<file path="src/rtl/core_arbiter.sv">
// Two-to-one arbiter for the core req/gnt/rvalid bus: muxes two masters onto one slave
// and routes in-order responses back through a FIFO of granted master IDs.
module core_arbiter #(
    parameter int MAX_OUTSTANDING = 2,
    parameter bit FIXED_PRIO      = 1'b0
) (
    input  logic        clk,
    input  logic        rst,

    input  logic        m0_req,
    output logic        m0_gnt,
    output logic        m0_rvalid,
    input  logic        m0_we,
    input  logic [3:0]  m0_be,
    input  logic [31:0] m0_addr,
    input  logic [31:0] m0_wdata,
    output logic [31:0] m0_rdata,
    output logic        m0_err,

    input  logic        m1_req,
    output logic        m1_gnt,
    output logic        m1_rvalid,
    input  logic        m1_we,
    input  logic [3:0]  m1_be,
    input  logic [31:0] m1_addr,
    input  logic [31:0] m1_wdata,
    output logic [31:0] m1_rdata,
    output logic        m1_err,

    output logic        s_req,
    input  logic        s_gnt,
    input  logic        s_rvalid,
    output logic        s_we,
    output logic [3:0]  s_be,
    output logic [31:0] s_addr,
    output logic [31:0] s_wdata,
    input  logic [31:0] s_rdata,
    input  logic        s_err,

    output logic        proto_err
);

    localparam int PTR_W = (MAX_OUTSTANDING > 1) ? $clog2(MAX_OUTSTANDING) : 1;
    localparam int CNT_W = $clog2(MAX_OUTSTANDING) + 1;
    localparam logic [CNT_W-1:0] CNT_MAX  = CNT_W'(MAX_OUTSTANDING);
    localparam logic [PTR_W-1:0] PTR_LAST = PTR_W'(MAX_OUTSTANDING - 1);

    // ST_WAIT: a request is on the bus without a grant, so the selection is frozen
    typedef enum logic {
        ST_IDLE = 1'b0,
        ST_WAIT = 1'b1
    } lock_state_e;

    lock_state_e                state_q, state_d;
    logic                       lock_sel_q, lock_sel_d;
    logic                       last_q, last_d;
    logic                       proto_err_q, proto_err_d;
    logic [CNT_W-1:0]           count_q, count_d;
    logic [PTR_W-1:0]           wptr_q, wptr_d;
    logic [PTR_W-1:0]           rptr_q, rptr_d;
    logic [MAX_OUTSTANDING-1:0] id_q, id_d;

    logic full;
    logic empty;
    logic sel;
    logic sel_req;
    logic s_req_w;
    logic push;
    logic pop;
    logic head;

    function automatic logic [PTR_W-1:0] ptr_inc(input logic [PTR_W-1:0] p);
        return (p == PTR_LAST) ? '0 : p + PTR_W'(1);
    endfunction

    assign full  = (count_q == CNT_MAX);
    assign empty = (count_q == '0);

    // sel is 0 (m0) when nobody is eligible so the slave sees stable m0 fields
    always_comb begin
        sel = 1'b0;
        if (state_q == ST_WAIT) begin
            sel = lock_sel_q;
        end else if (!full) begin
            if (m0_req && m1_req) begin
                sel = FIXED_PRIO ? 1'b0 : ~last_q;
            end else begin
                sel = m1_req;
            end
        end
    end

    assign sel_req = sel ? m1_req : m0_req;
    assign s_req_w = sel_req && !full && !rst;
    assign push    = s_req_w && s_gnt;
    assign pop     = s_rvalid && !empty && !rst;
    assign head    = id_q[rptr_q];

    always_comb begin
        state_d     = state_q;
        lock_sel_d  = lock_sel_q;
        last_d      = last_q;
        proto_err_d = proto_err_q;
        count_d     = count_q;
        wptr_d      = wptr_q;
        rptr_d      = rptr_q;
        id_d        = id_q;

        if (s_req_w && !s_gnt) begin
            state_d    = ST_WAIT;
            lock_sel_d = sel;
        end else if (s_gnt) begin
            state_d = ST_IDLE;
        end

        if (push) begin
            id_d[wptr_q] = sel;
            wptr_d       = ptr_inc(wptr_q);
            last_d       = sel;
        end

        if (pop) begin
            rptr_d = ptr_inc(rptr_q);
        end

        case ({push, pop})
            2'b10:   count_d = count_q + CNT_W'(1);
            2'b01:   count_d = count_q - CNT_W'(1);
            default: count_d = count_q;
        endcase

        if (s_rvalid && empty) begin
            proto_err_d = 1'b1;
        end
    end

    // last winner resets to m1 so m0 wins the first contested round
    always_ff @(posedge clk) begin
        if (rst) begin
            state_q     <= ST_IDLE;
            lock_sel_q  <= 1'b0;
            last_q      <= 1'b1;
            proto_err_q <= 1'b0;
            count_q     <= '0;
            wptr_q      <= '0;
            rptr_q      <= '0;
            id_q        <= '0;
        end else begin
            state_q     <= state_d;
            lock_sel_q  <= lock_sel_d;
            last_q      <= last_d;
            proto_err_q <= proto_err_d;
            count_q     <= count_d;
            wptr_q      <= wptr_d;
            rptr_q      <= rptr_d;
            id_q        <= id_d;
        end
    end

    assign s_req   = s_req_w;
    assign s_we    = sel ? m1_we    : m0_we;
    assign s_be    = sel ? m1_be    : m0_be;
    assign s_addr  = sel ? m1_addr  : m0_addr;
    assign s_wdata = sel ? m1_wdata : m0_wdata;

    assign m0_gnt    = push && !sel;
    assign m1_gnt    = push && sel;
    assign m0_rvalid = pop && !head;
    assign m1_rvalid = pop && head;
    assign m0_err    = pop && !head && s_err;
    assign m1_err    = pop && head && s_err;
    assign m0_rdata  = s_rdata;
    assign m1_rdata  = s_rdata;

    assign proto_err = proto_err_q;

endmodule

</file>
<file path="config.mk">
export PLATFORM = ihp-sg13g2
export DESIGN_NAME = core_arbiter
export DESIGN_NICKNAME = d
export VERILOG_FILES = /design/src/rtl/core_arbiter.sv
export SDC_FILE = /design/constraint.sdc
export NUM_CORES = 1
export LEC_CHECK = 0
export BUFFER_PORTS_ARGS = -buffer_cell sg13g2_buf_2
export CORE_ASPECT_RATIO = 1.75
export CORE_MARGIN = 25
export CORE_UTILIZATION = 32
export CTS_BUF_LIST = sg13g2_buf_16
export CTS_CLUSTER_SIZE = 6
export DETAILED_ROUTE_END_ITERATION = 10
export PLACE_DENSITY = 0.84
export SLEW_MARGIN = 20
export SYNTH_ARGS = -nofsm -noshare
export SYNTH_HDL_FRONTEND = slang
export SYNTH_SLANG_ARGS = --single-unit
</file>
<file path="constraint.sdc">
create_clock -name clk -period 1 [get_ports clk]
set_input_delay 0.1 -clock clk [delete_from_list [all_inputs] [get_ports clk]]
set_output_delay 0.1 -clock clk [all_outputs]
set_load 0.02 [all_outputs]
</file>
==> impl_results.md, run 1 <==
* Status: finished, violations left
* Failing checks: negative setup slack
* Non-Filler Instances at 436
* WL Metal2 at 8.595 mm
* DR vias at 2,557
* Clock sink total at 10
* Final setup margin at -0.2015 ns
* Synth Register Bits at 10
* Fmax at 832.3 MHz
* H-tree lvl count at 1
* DR iter-0 viols at 153
* Max-fanout violation count at 0
* Die Y at 180.3 µm
* Total wire length at 18.71 mm
* Biggest area consumer among synthesized cells: mux2_1
* Avg Cell Area, Syn at 13.87 µm²
* Crit path kind: reg2out
* Hold Crit Depth at 2
* Power Dens Cells at 419.6 nW/µm²
* WHS Endpoint: state_q
* Worst IR Drop VDD at 7.214 mV
* Post-DR vias/cell at 5.865
* RR Endpoint: last_q
* Leak pwr at 282.4 nW
* Residual DRC at 0
* Synth Flop Type: dfrbpq_1
* Most frequent cells in the layout: buf_2, mux2_2, buf_8
* Worst r2r path cells at 7
* Gate power share at 0.579
* # IOs at 318
* Most common cell after layout, fill and taps aside: buf_2
* First-pass GRT wire length at 24.98 mm
* Area Growth Syn to Fin at 109.3%
* Largest net degree at the start of global routing at 9
* RSZ-0062 raised after global routing: true
* Metal3 wire length at 9.151 mm
* Hold Fails Final Rpt at 0
* Flop pwr share at 0.211
* FP Rows at 34
* Post-synthesis sequential area ratio at 0.1577
* Worst Setup SP: last_q
* Final setup viols at 77
* WL Metal4 at 913 µm
* Nets at 614
* Tot GR Track Use at 0.1081
* Worst Tran Pin Value at 0.2986 ns
* Port Buffers at 221
* Dominant cells by area after synthesis: mux2_1, buf_1, dfrbpq_1
* RD Place Congestion at 0.6917
* CP Launch Type: register
* Int Pwr at 0.001979 W
* Tap cell count at 0
* Hold Crit Start: rst
* Synth Instances at 224
* Distinct cells, synth at 24
* Critical Path RT at 0.90 ns
* Dpl hpwl at 14.68 mm
* Share of cells above drive strength 1 at 0.7752
* Total congestion overflow at 0
* Metal2 Track Usage GR at 0.2463
* Switching share of power at 0.2744
* Worst skew pair latency at 0.12 ns
* CORE AREA at 9500 µm²
* CTS tree: built
* Post-route antenna net violation count at 0
* Worst r2r src: count_q[1]
* Clk buf depth at 2
* Die extent in x at 124.5 µm
* Worst-path clk slew at 0.02 ns
* CP max FO at 7
* Vias in the first global route at 2,549
* Min Hold Slack at 0.1761 ns
* Synth warn at 1
* Cts hold-fix bufs at 0
* Class of the worst hold path: in2reg
* Initial antenna violation count at 0
* Pwr Total at 0.002728 W
* DP Cell Count at 417
* Crit path DAT at 1.10 ns
* Total CTS buffers at 3
* Syn Std Cell Area at 3106 µm²
* Max_slew headroom at 0.8809
* Metal4 global-route usage at 0.008109
* Ant. Diodes at 0
* GR peak layer: Metal2
* Worst Skew at 0.001896 ns
* Crit end category: primary output
* Root buffer cell: buf_16
* Max_cap viols at 0
* Initial core utilization at 0.3270
* Routed WL per cell at 42.91 µm
* Crit path time final at 1.202 ns
* Share of the synthesized area in the top cell type at 0.4089
* NetSw at 0.0007484 W
* Final Max Slew Viols at 0
* Final cycle utilization of the critical path at 1.202
* Clock power frac at 0.210
* Die area at 22,450 µm²
* DR pass1 iterations at 4
* GR Util Metal3 at 0.1847
* Reg-to-reg slack, setup at -0.09 ns
[synthesized netlist by cell type (3+ instances only)]
master / number
or4_1: 4
nor2_1: 8
a21oi_1: 10
mux2_1: 70
nor3_1: 6
inv_1: 4
buf_8: 7
dfrbpq_1: 10
nand2_1: 4
and2_1: 3
buf_1: 68
o21ai_1: 3
nor2b_1: 3
nor4_1: 9
[layer usage]
layer | vias up | part of all wire
Metal5 | - | 0.0026
Metal4 | 8 | 0.049
Metal3 | 137 | 0.49
Metal2 | 1270 | 0.46
Metal1 | 1142 | -
[what timing repair did]
action | in CTS | in global routing
resized for setup | 84 | 19
setup buffers | 6 | 13
pin swaps | 11 | 9
setup endpoints to repair | 78 | 84
[per-stage QoR]
stage	util	cell area, µm²	setup TNS [ns]	worst slack (ns)
final	0.6843	6501	-12.15	-0.2015
after global placement	0.5409	5138	-5.182	-0.1124
after global routing	0.6843	6501	-18.69	-0.2876
after detailed placement	0.5409	5138	-6.545	-0.1488
after floorplan	-	3351	-4.474	-0.06518
after CTS	0.6648	6316	-12.76	-0.2153
[final cells by class]
cell class / instances / area [µm²]
tie: 10 / 72.58
fill: 408 / 2999
timing repair buffer: 276 / 3642
clock inverter: 1 / 5.443
multi-input combinational: 132 / 2132
clock buffer: 3 / 136.1
inverter: 4 / 21.77
sequential: 10 / 491.7
[state kept, by name, indices dropped and copies added (netlist names)]
signal / cells
wptr_q: 1
last_q: 1
lock_sel_q: 1
id_q: 2
count_q: 2
state_q: 1
proto_err: 1
rptr_q: 1
[worst max path at each step]
stage,endpoint,slack [ns],cells after the start
detailed placement,s_addr[11],-0.15,8
CTS,s_addr[11],-0.22,8
finish,s_addr[15],-0.20,7
global placement,count_q[1],-0.11,7
floorplan,s_addr[0],-0.07,6
global route,s_addr[31],-0.29,8
[power groups by stage]
stage	registers (W)	logic [W]	clock network, W
global placement	0.000577	0.00109	0
detailed placement	0.000578	0.00112	0
floorplan	0.000580	0.000737	0
finish	0.000575	0.00158	0.000574
CTS	0.000575	0.00149	0.000579
global route	0.000577	0.00164	0.000595
[critical path, cell delays in order, from the launching register on]
cell and delay (ns):
dfrbpq_1 0.17, and2_1 0.08, nor4_2 0.15, nor2_2 0.06, buf_8 0.10, buf_2 0.13
mux2_2 0.18, buf_2 0.11
[cells by family after synthesis]
family | Yosys count | synth area share
AO/OA/AOI/OAI | 14 | 0.04206
XOR/XNOR | 2 | 0.009346
buffers and inverters | 81 | 0.2284
flip-flops | 10 | 0.1577
multiplexers | 70 | 0.4089
other | 1 | 0.002336
AND/OR/NAND/NOR | 46 | 0.1513
Power figures use the tool's default switching activity.
==> run 2, diff against run 1 <==
- CTS_BUF_LIST: sg13g2_buf_16 -> sg13g2_buf_2 sg13g2_buf_4 sg13g2_buf_8
- RECOVER_POWER: not set -> 50
==> run 2 against run 1 <==
  * The run still ends with negative setup slack unresolved
  * Flip-flop and latch count unchanged
  * Via count rose by 1.3%
  * Global-route usage grew 0.12 points
  * Count of clock-buffer cells in the layout grew 1
  * Utilization rose by 0.057 points
  * Final area hardly changed
  * Fmax shrank 6.3%
  * Clock power fell by 61%
  * Combinational power is 3% higher
  * Clock skew is 0.0041 ns higher
==> impl_results.md, run 2 (synthesized netlist as in run 1, its figures left out) <==
* Worst-path clk slew at 0.04 ns (+0.02 ns)
* Nets at 617 (+0.49%)
* Worst skew pair latency at 0.17 ns (+0.05 ns)
* Slowest stage delay, CP at 0.18 ns (about the same)
* NetSw at 0.0007223 W (-3.5%)
* Dpl hpwl at 14.68 mm (unchanged)
* Slowest CP cell: dfrbpq_1
* Status: finished, violations left
* Class of the worst hold path: in2reg
* Critical-path cell list: and2_1, nor4_2, nor2_2, buf_8, buf_4, buf_8, mux2_2, buf_8
* Critical Path RT at 0.90 ns (about the same)
* Dpl cell area at 5138 µm² (unchanged)
* Worst Tran Pin Value at 0.2389 ns (-0.05970 ns)
* Fin area at 6506 µm² (about the same)
* CP Launch Type: register
* Switching share of power at 0.2993 (+0.02491)
* DR pass1 iterations at 6 (+2)
* Max_cap viols at 0 (unchanged)
* Hold Fails Final Rpt at 0 (unchanged)
* Die Y at 180.3 µm (unchanged)
* Total CTS buffers at 3 (unchanged)
* FP Rows at 34 (unchanged)
* Crit path time final at 1.282 ns (+0.08036 ns)
* Crit path kind: reg2out
* Share of cells above drive strength 1 at 0.7699 (-0.005298)
* Int Pwr at 0.001691 W (-15%)
* Residual DRC at 0 (unchanged)
* CTS tree: built
* Crit path DAT at 1.18 ns (+0.08 ns)
* Final setup margin at -0.2819 ns (-0.08036 ns)
* Regs by FF count: count_q (2), id_q (2)
* Die area at 22,450 µm² (unchanged)
* Fmax at 780.1 MHz (-6.3%)
* Initial core utilization at 0.3270 (unchanged)
* Worst IR Drop VDD at 4.949 mV (-31%)
* Flop pwr share at 0.237 (+0.026)
* Final setup viols at 81 (+5.2%)
* Pwr Total at 0.002413 W (-12%)
* Worst Skew at 0.006039 ns (+0.004143 ns)
* Total congestion overflow at 0 (unchanged)
* Max-fanout violation count at 0 (unchanged)
* Most frequent cells in the layout: buf_2, buf_8, mux2_2
* Root buffer cell: buf_4
* H-tree lvl count at 1 (unchanged)
* RD Place Congestion at 0.6917 (unchanged)
* Leak pwr at 280.9 nW (-0.54%)
* Area Growth Syn to Fin at 109.5% (about the same)
* DR vias at 2,590 (+1.3%)
* Clock sink total at 10 (unchanged)
* Largest net degree at the start of global routing at 9 (unchanged)
* Power Dens Cells at 370.9 nW/µm² (-12%)
* Final Max Slew Viols at 0 (unchanged)
* Crit path top cell by count: buf_8
* RSZ-0062 raised after global routing: true
* Reg-to-reg slack, setup at -0.13 ns (-0.04 ns)
* Clock power frac at 0.092 (-0.118)
* Post-route antenna net violation count at 0 (unchanged)
* Port Buffers at 221 (unchanged)
* Total wire length at 19.30 mm (+3.2%)
* Ant. Diodes at 0 (unchanged)
* DR iter-0 viols at 230 (+50%)
* Most common cell after layout, fill and taps aside: buf_2
* # IOs at 318 (unchanged)
* Clk buf depth at 2 (unchanged)
* Gate power share at 0.670 (+0.091)
* CP max FO at 8 (+1)
* Failing checks: negative setup slack
* Delay-heaviest family, CP: buffers and inverters
* DP Cell Count at 417 (unchanged)
* Initial antenna violation count at 0 (unchanged)
* Final cycle utilization of the critical path at 1.282 (+0.08036)
* Max_slew headroom at 0.9047 (+0.02381)
* Post-Place Setup Slack at -0.1488 ns (unchanged)
* Fill count at 413 (+1.2%)
* CORE AREA at 9500 µm² (unchanged)
* Vias in the first global route at 2,563 (+0.55%)
* First-pass GRT wire length at 25.47 mm (+1.9%)
* Post-DR vias/cell at 5.900 (+0.60%)
* Tap cell count at 0 (unchanged)
* WP buf/inv at 4 (+1)
* Non-Filler Instances at 439 (+0.69%)
* Routed WL per cell at 43.97 µm (+2.5%)
* Crit end category: primary output
* Die extent in x at 124.5 µm (unchanged)
* Tot GR Track Use at 0.1092 (+0.001157)
## run 2: changes by cell type in the layout (fill, tap and decap cells not counted)
cell and delta:
and3_1 +1, and3_2 -1, buf_1 +2, buf_16 -3, buf_2 -4, buf_4 +4, buf_8 +5, inv_1 -1
nor3_1 +1, nor3_2 -1
## run 2: worst register-to-register path, stage by stage (launching register included)
cell and delay (ns):
dfrbpq_1 0.18, buf_1 0.07, buf_1 0.06, buf_1 0.06, buf_1 0.06, buf_1 0.06, buf_1 0.06, buf_1 0.06
buf_1 0.06, buf_1 0.06, buf_1 0.06, buf_1 0.07, a21oi_2 0.03, o21ai_1 0.10
## run 2: power by group through the flow
stage / logic (W) / registers [W] / clock network, W
after floorplan: 0.000737 / 0.000580 / 0
after global placement: 0.00109 / 0.000577 / 0
after detailed placement: 0.00112 / 0.000578 / 0
after CTS: 0.00151 / 0.000572 / 0.000223
after global routing: 0.00167 / 0.000574 / 0.000245
final: 0.00162 / 0.000573 / 0.000223
## run 2: stage by stage
step	hold WS [ns]	setup TNS (ns)	util
2_1_floorplan	0.1581	-4.474	-
5_1_grt	0.1332	-24.61	0.6849
3_5_place_dp	0.2001	-6.545	0.5409
6_report	0.1182	-17.21	0.6849
3_3_place_gp	0.2001	-5.182	0.5409
4_1_cts	0.1103	-17.00	0.6652
## run 2: what timing repair did
action,4_1_cts,5_1_grt
pin swaps,20,2
endpoints found under the hold margin,0,0
setup buffers,7,14
endpoints found under the setup margin,80,84
resized for setup,92,16
hold buffers,0,0
## run 2: layout make-up
cell class | instances | area, µm² | area share
Clock buffer | 4 | 52.62 | 0.008087
Inverter | 4 | 21.77 | 0.003346
Multi-Input combinational cell | 132 | 2125 | 0.3265
Sequential cell | 10 | 491.7 | 0.07557
Tie cell | 10 | 72.58 | 0.01115
Timing Repair Buffer | 279 | 3743 | 0.5753
## run 2: path summary, 6_finish.rpt
path | startpoint | end | cells after the start
hold / removal | rst | state_q | 2
setup reg to reg | last_q | last_q | 13
hold reg to reg | proto_err | proto_err | 2
setup / recovery | last_q | s_addr[26] | 8
## run 2: layer usage
layer / GRT usage / vias up / wire [µm]
Metal1: - / 1146 / -
Metal5: 0 / - / 0
Metal2: 0.2499 / 1332 / 9207
Metal3: 0.1880 / 112 / 9374
Metal4: 0.005473 / 0 / 719
==> run 3, diff against run 2 <==
- BUFFER_PORTS_ARGS: -buffer_cell sg13g2_buf_2 -> not set
- CORE_ASPECT_RATIO: 1.75 -> not set
- CORE_UTILIZATION: 32 -> 50
- DONT_BUFFER_PORTS: not set -> 1
- GPL_ROUTABILITY_DRIVEN: not set -> 0
- PLACE_DENSITY: 0.84 -> not set
==> run 3 against run 2 <==
  * The flow still finishes with violations (negative setup slack)
  * Sequential share of layout area grew 5.2 points
  * Register-to-register slack is essentially flat
  * Non-clock buffer count down 217
  * Critical endpoint is now s_be[1]
  * Clock skew decreased by 0.0031 ns
  * Critical path type unchanged
  * Sequential power barely moved
  * Final area down 41%
  * Via count fell by 38%
  * Wire length fell by 32%
  * Largest cell class is now multi-input gates
  * First-iteration DRC count shrank 27%
==> impl_results.md, run 3 (synthesized netlist as in run 1, its figures left out) <==
* DR pass1 iterations at 4 (-2)
* Worst skew pair latency at 0.17 ns (about the same)
* Post-DR vias/cell at 7.279 (+23%)
* Tap cell count at 0 (unchanged)
* Dpl cell area at 3121 µm² (-39%)
* Max_slew headroom at 0.9230 (+0.01829)
* Register area at 493.5 µm² (+0.37%)
* FP Rows at 20 (-41%)
* Clock sink total at 10 (unchanged)
* Die Y at 128.8 µm (-29%)
* Worst r2r path cells at 8 (-5)
* Status: finished, violations left
* Clk buf depth at 2 (unchanged)
* Crit path time final at 1.272 ns (-0.009616 ns)
* Worst IR Drop VDD at 4.707 mV (-4.9%)
* CP max FO at 8 (unchanged)
* Ant. Diodes at 0 (unchanged)
* DR iter-0 viols at 169 (-27%)
* Worst Tran Pin Value at 0.1930 ns (-0.04585 ns)
* Area Growth Syn to Fin at 24.07%
* Metal2 Track Usage GR at 0.2399 (-0.01007)
* Max_cap viols at 0 (unchanged)
* Initial antenna violation count at 0 (unchanged)
* Residual DRC at 0 (unchanged)
* CP Launch Type: register
* First-pass GRT wire length at 15.85 mm (-38%)
* GR peak layer: Metal2
* Fmax at 786.0 MHz (+0.76%)
* Fill count at 282 (-32%)
* Worst Skew at 0.002945 ns (-0.003094 ns)
* Total CTS buffers at 3 (unchanged)
* Die area at 16,590 µm² (-26%)
* Vias in the first global route at 1,537 (-40%)
* RR Endpoint: last_q
* CTS tree: built
* Final setup TNS at -16.65 ns (+0.5586 ns)
* H-tree lvl count at 1 (unchanged)
* Die extent in x at 128.8 µm (+3.5%)
* Crit path DAT at 1.17 ns (about the same)
* Dpl hpwl at 11.53 mm (-21%)
* Worst r2r src: count_q[1]
* Non-Filler Instances at 222 (-49%)
* Most frequent cells in the layout: mux2_2, buf_1, buf_8
* Final setup viols at 79 (-2.5%)
* Metal4 global-route usage at 0.001997 (-0.003477)
* Total congestion overflow at 0 (unchanged)
* Leak pwr at 169.3 nW (-40%)
* Critical Path RT at 0.90 ns (about the same)
* Total wire length at 13.13 mm (-32%)
* Hold Fails Final Rpt at 0 (unchanged)
* Max-fanout violation count at 0 (unchanged)
* DR vias at 1,616 (-38%)
* Port Buffers at 0 (-100%)
* Final setup margin at -0.2723 ns (+0.009616 ns)
* Power Dens Cells at 436.2 nW/µm² (+18%)
* Most common cell after layout, fill and taps aside: mux2_2
* Regs by FF count: count_q (2), id_q (2)
* WHS Endpoint: last_q
* Initial core utilization at 0.5252 (+0.1982)
* Worst-path clk slew at 0.04 ns (about the same)
* Nets at 400 (-35%)
* Post-route antenna net violation count at 0 (unchanged)
* CORE AREA at 5915 µm² (-38%)
* Final cycle utilization of the critical path at 1.272 (-0.009616)
* Fin area at 3854 µm² (-41%)
* Root buffer cell: buf_4
* Class of the worst hold path: in2reg
* Largest net degree at the start of global routing at 16 (+7)
* RSZ-0062 raised after global routing: true
* Multi-input gate area at 2181 µm² (+2.6%)
* Final Max Slew Viols at 0 (unchanged)
* GR Util Metal3 at 0.1438 (-0.04421)
* Tot GR Track Use at 0.09355 (-0.01569)
* Share of cells above drive strength 1 at 0.5811 (-0.1889)
* Crit end category: primary output
* Hold Crit Depth at 2 (unchanged)
* Failing checks: negative setup slack
* Routed WL per cell at 59.15 µm (+35%)
* # IOs at 318 (unchanged)
* DP Cell Count at 192 (-54%)
* Crit path kind: reg2out
* Hold Crit Start: rst
* Reg-to-reg slack, setup at -0.12 ns (about the same)
## run 3: cell count changes in the layout (fill, tap and decap cells not counted), moves of 2 or more
cell / before / now
nor3_1: 5 / 1
buf_8: 74 / 14
buf_4: 5 / 3
nor3_2: 1 / 5
buf_2: 169 / 8
buf_16: 5 / 8
dlygate4sd3_1: 0 / 4
## run 3: metrics by stage
stage / util / hold WS [ns] / worst slack [ns] / power (W)
3_5_place_dp: 0.5276 / 0.1663 / -0.1571 / 0.001317
2_1_floorplan: - / 0.1581 / -0.06518 / 0.001317
5_1_grt: 0.6515 / 0.04553 / -0.3549 / 0.001745
6_report: 0.6515 / 0.05282 / -0.2723 / 0.001681
3_3_place_gp: 0.5276 / 0.1649 / -0.1123 / 0.001302
4_1_cts: 0.6046 / 0.03277 / -0.2671 / 0.001635
## run 3: worst max path at each step
| stage | from | to |
|---|---|---|
| 4_1_cts | last_q | s_wdata[17] |
| 6_report | count_q[1] | s_be[1] |
| 5_1_grt | count_q[1] | s_addr[3] |
| 3_5_place_dp | count_q[1] | s_wdata[15] |
| 3_3_place_gp | count_q[1] | s_wdata[30] |
| 2_1_floorplan | count_q[1] | s_addr[0] |
## run 3: worst max-delay path, stage by stage (launching register included)
cell and delay [ns]:
dfrbpq_2 0.20, nor2b_2 0.13, nor4_2 0.05, nor2_2 0.10, buf_8 0.10, buf_16 0.07
buf_16 0.07, buf_1 0.07, mux2_2 0.21
## run 3: timing repair
item | 4_1_cts | 5_1_grt
gates cloned | 0 | 0
hold buffers | 4 | 0
pin swaps | 13 | 11
resized for setup | 37 | 27
endpoints found under the hold margin | 7 | 0
setup buffers | 12 | 12
endpoints found under the setup margin | 83 | 83
## run 3: layer usage
metal / part of all wire / routed length [µm]
Metal3: 0.46 / 6050
Metal5: 0 / 0
Metal2: 0.51 / 6759
Metal4: 0.025 / 322
## run 3: area by class of cell
type | instances | area share
multi-input cells | 132 | 0.5659
repair buffers | 62 | 0.2679
flip-flops and latches | 10 | 0.1281
tie cells | 10 | 0.01883
clock buffers | 4 | 0.01365
inverters | 4 | 0.005650
## run 3: report_power, final
part	total [W]	switching [W]	internal, W
Sequential	0.000575	0.0000109	0.000564
Combinational	0.000883	0.000411	0.000473
Clock	0.000223	0.0000932	0.000129
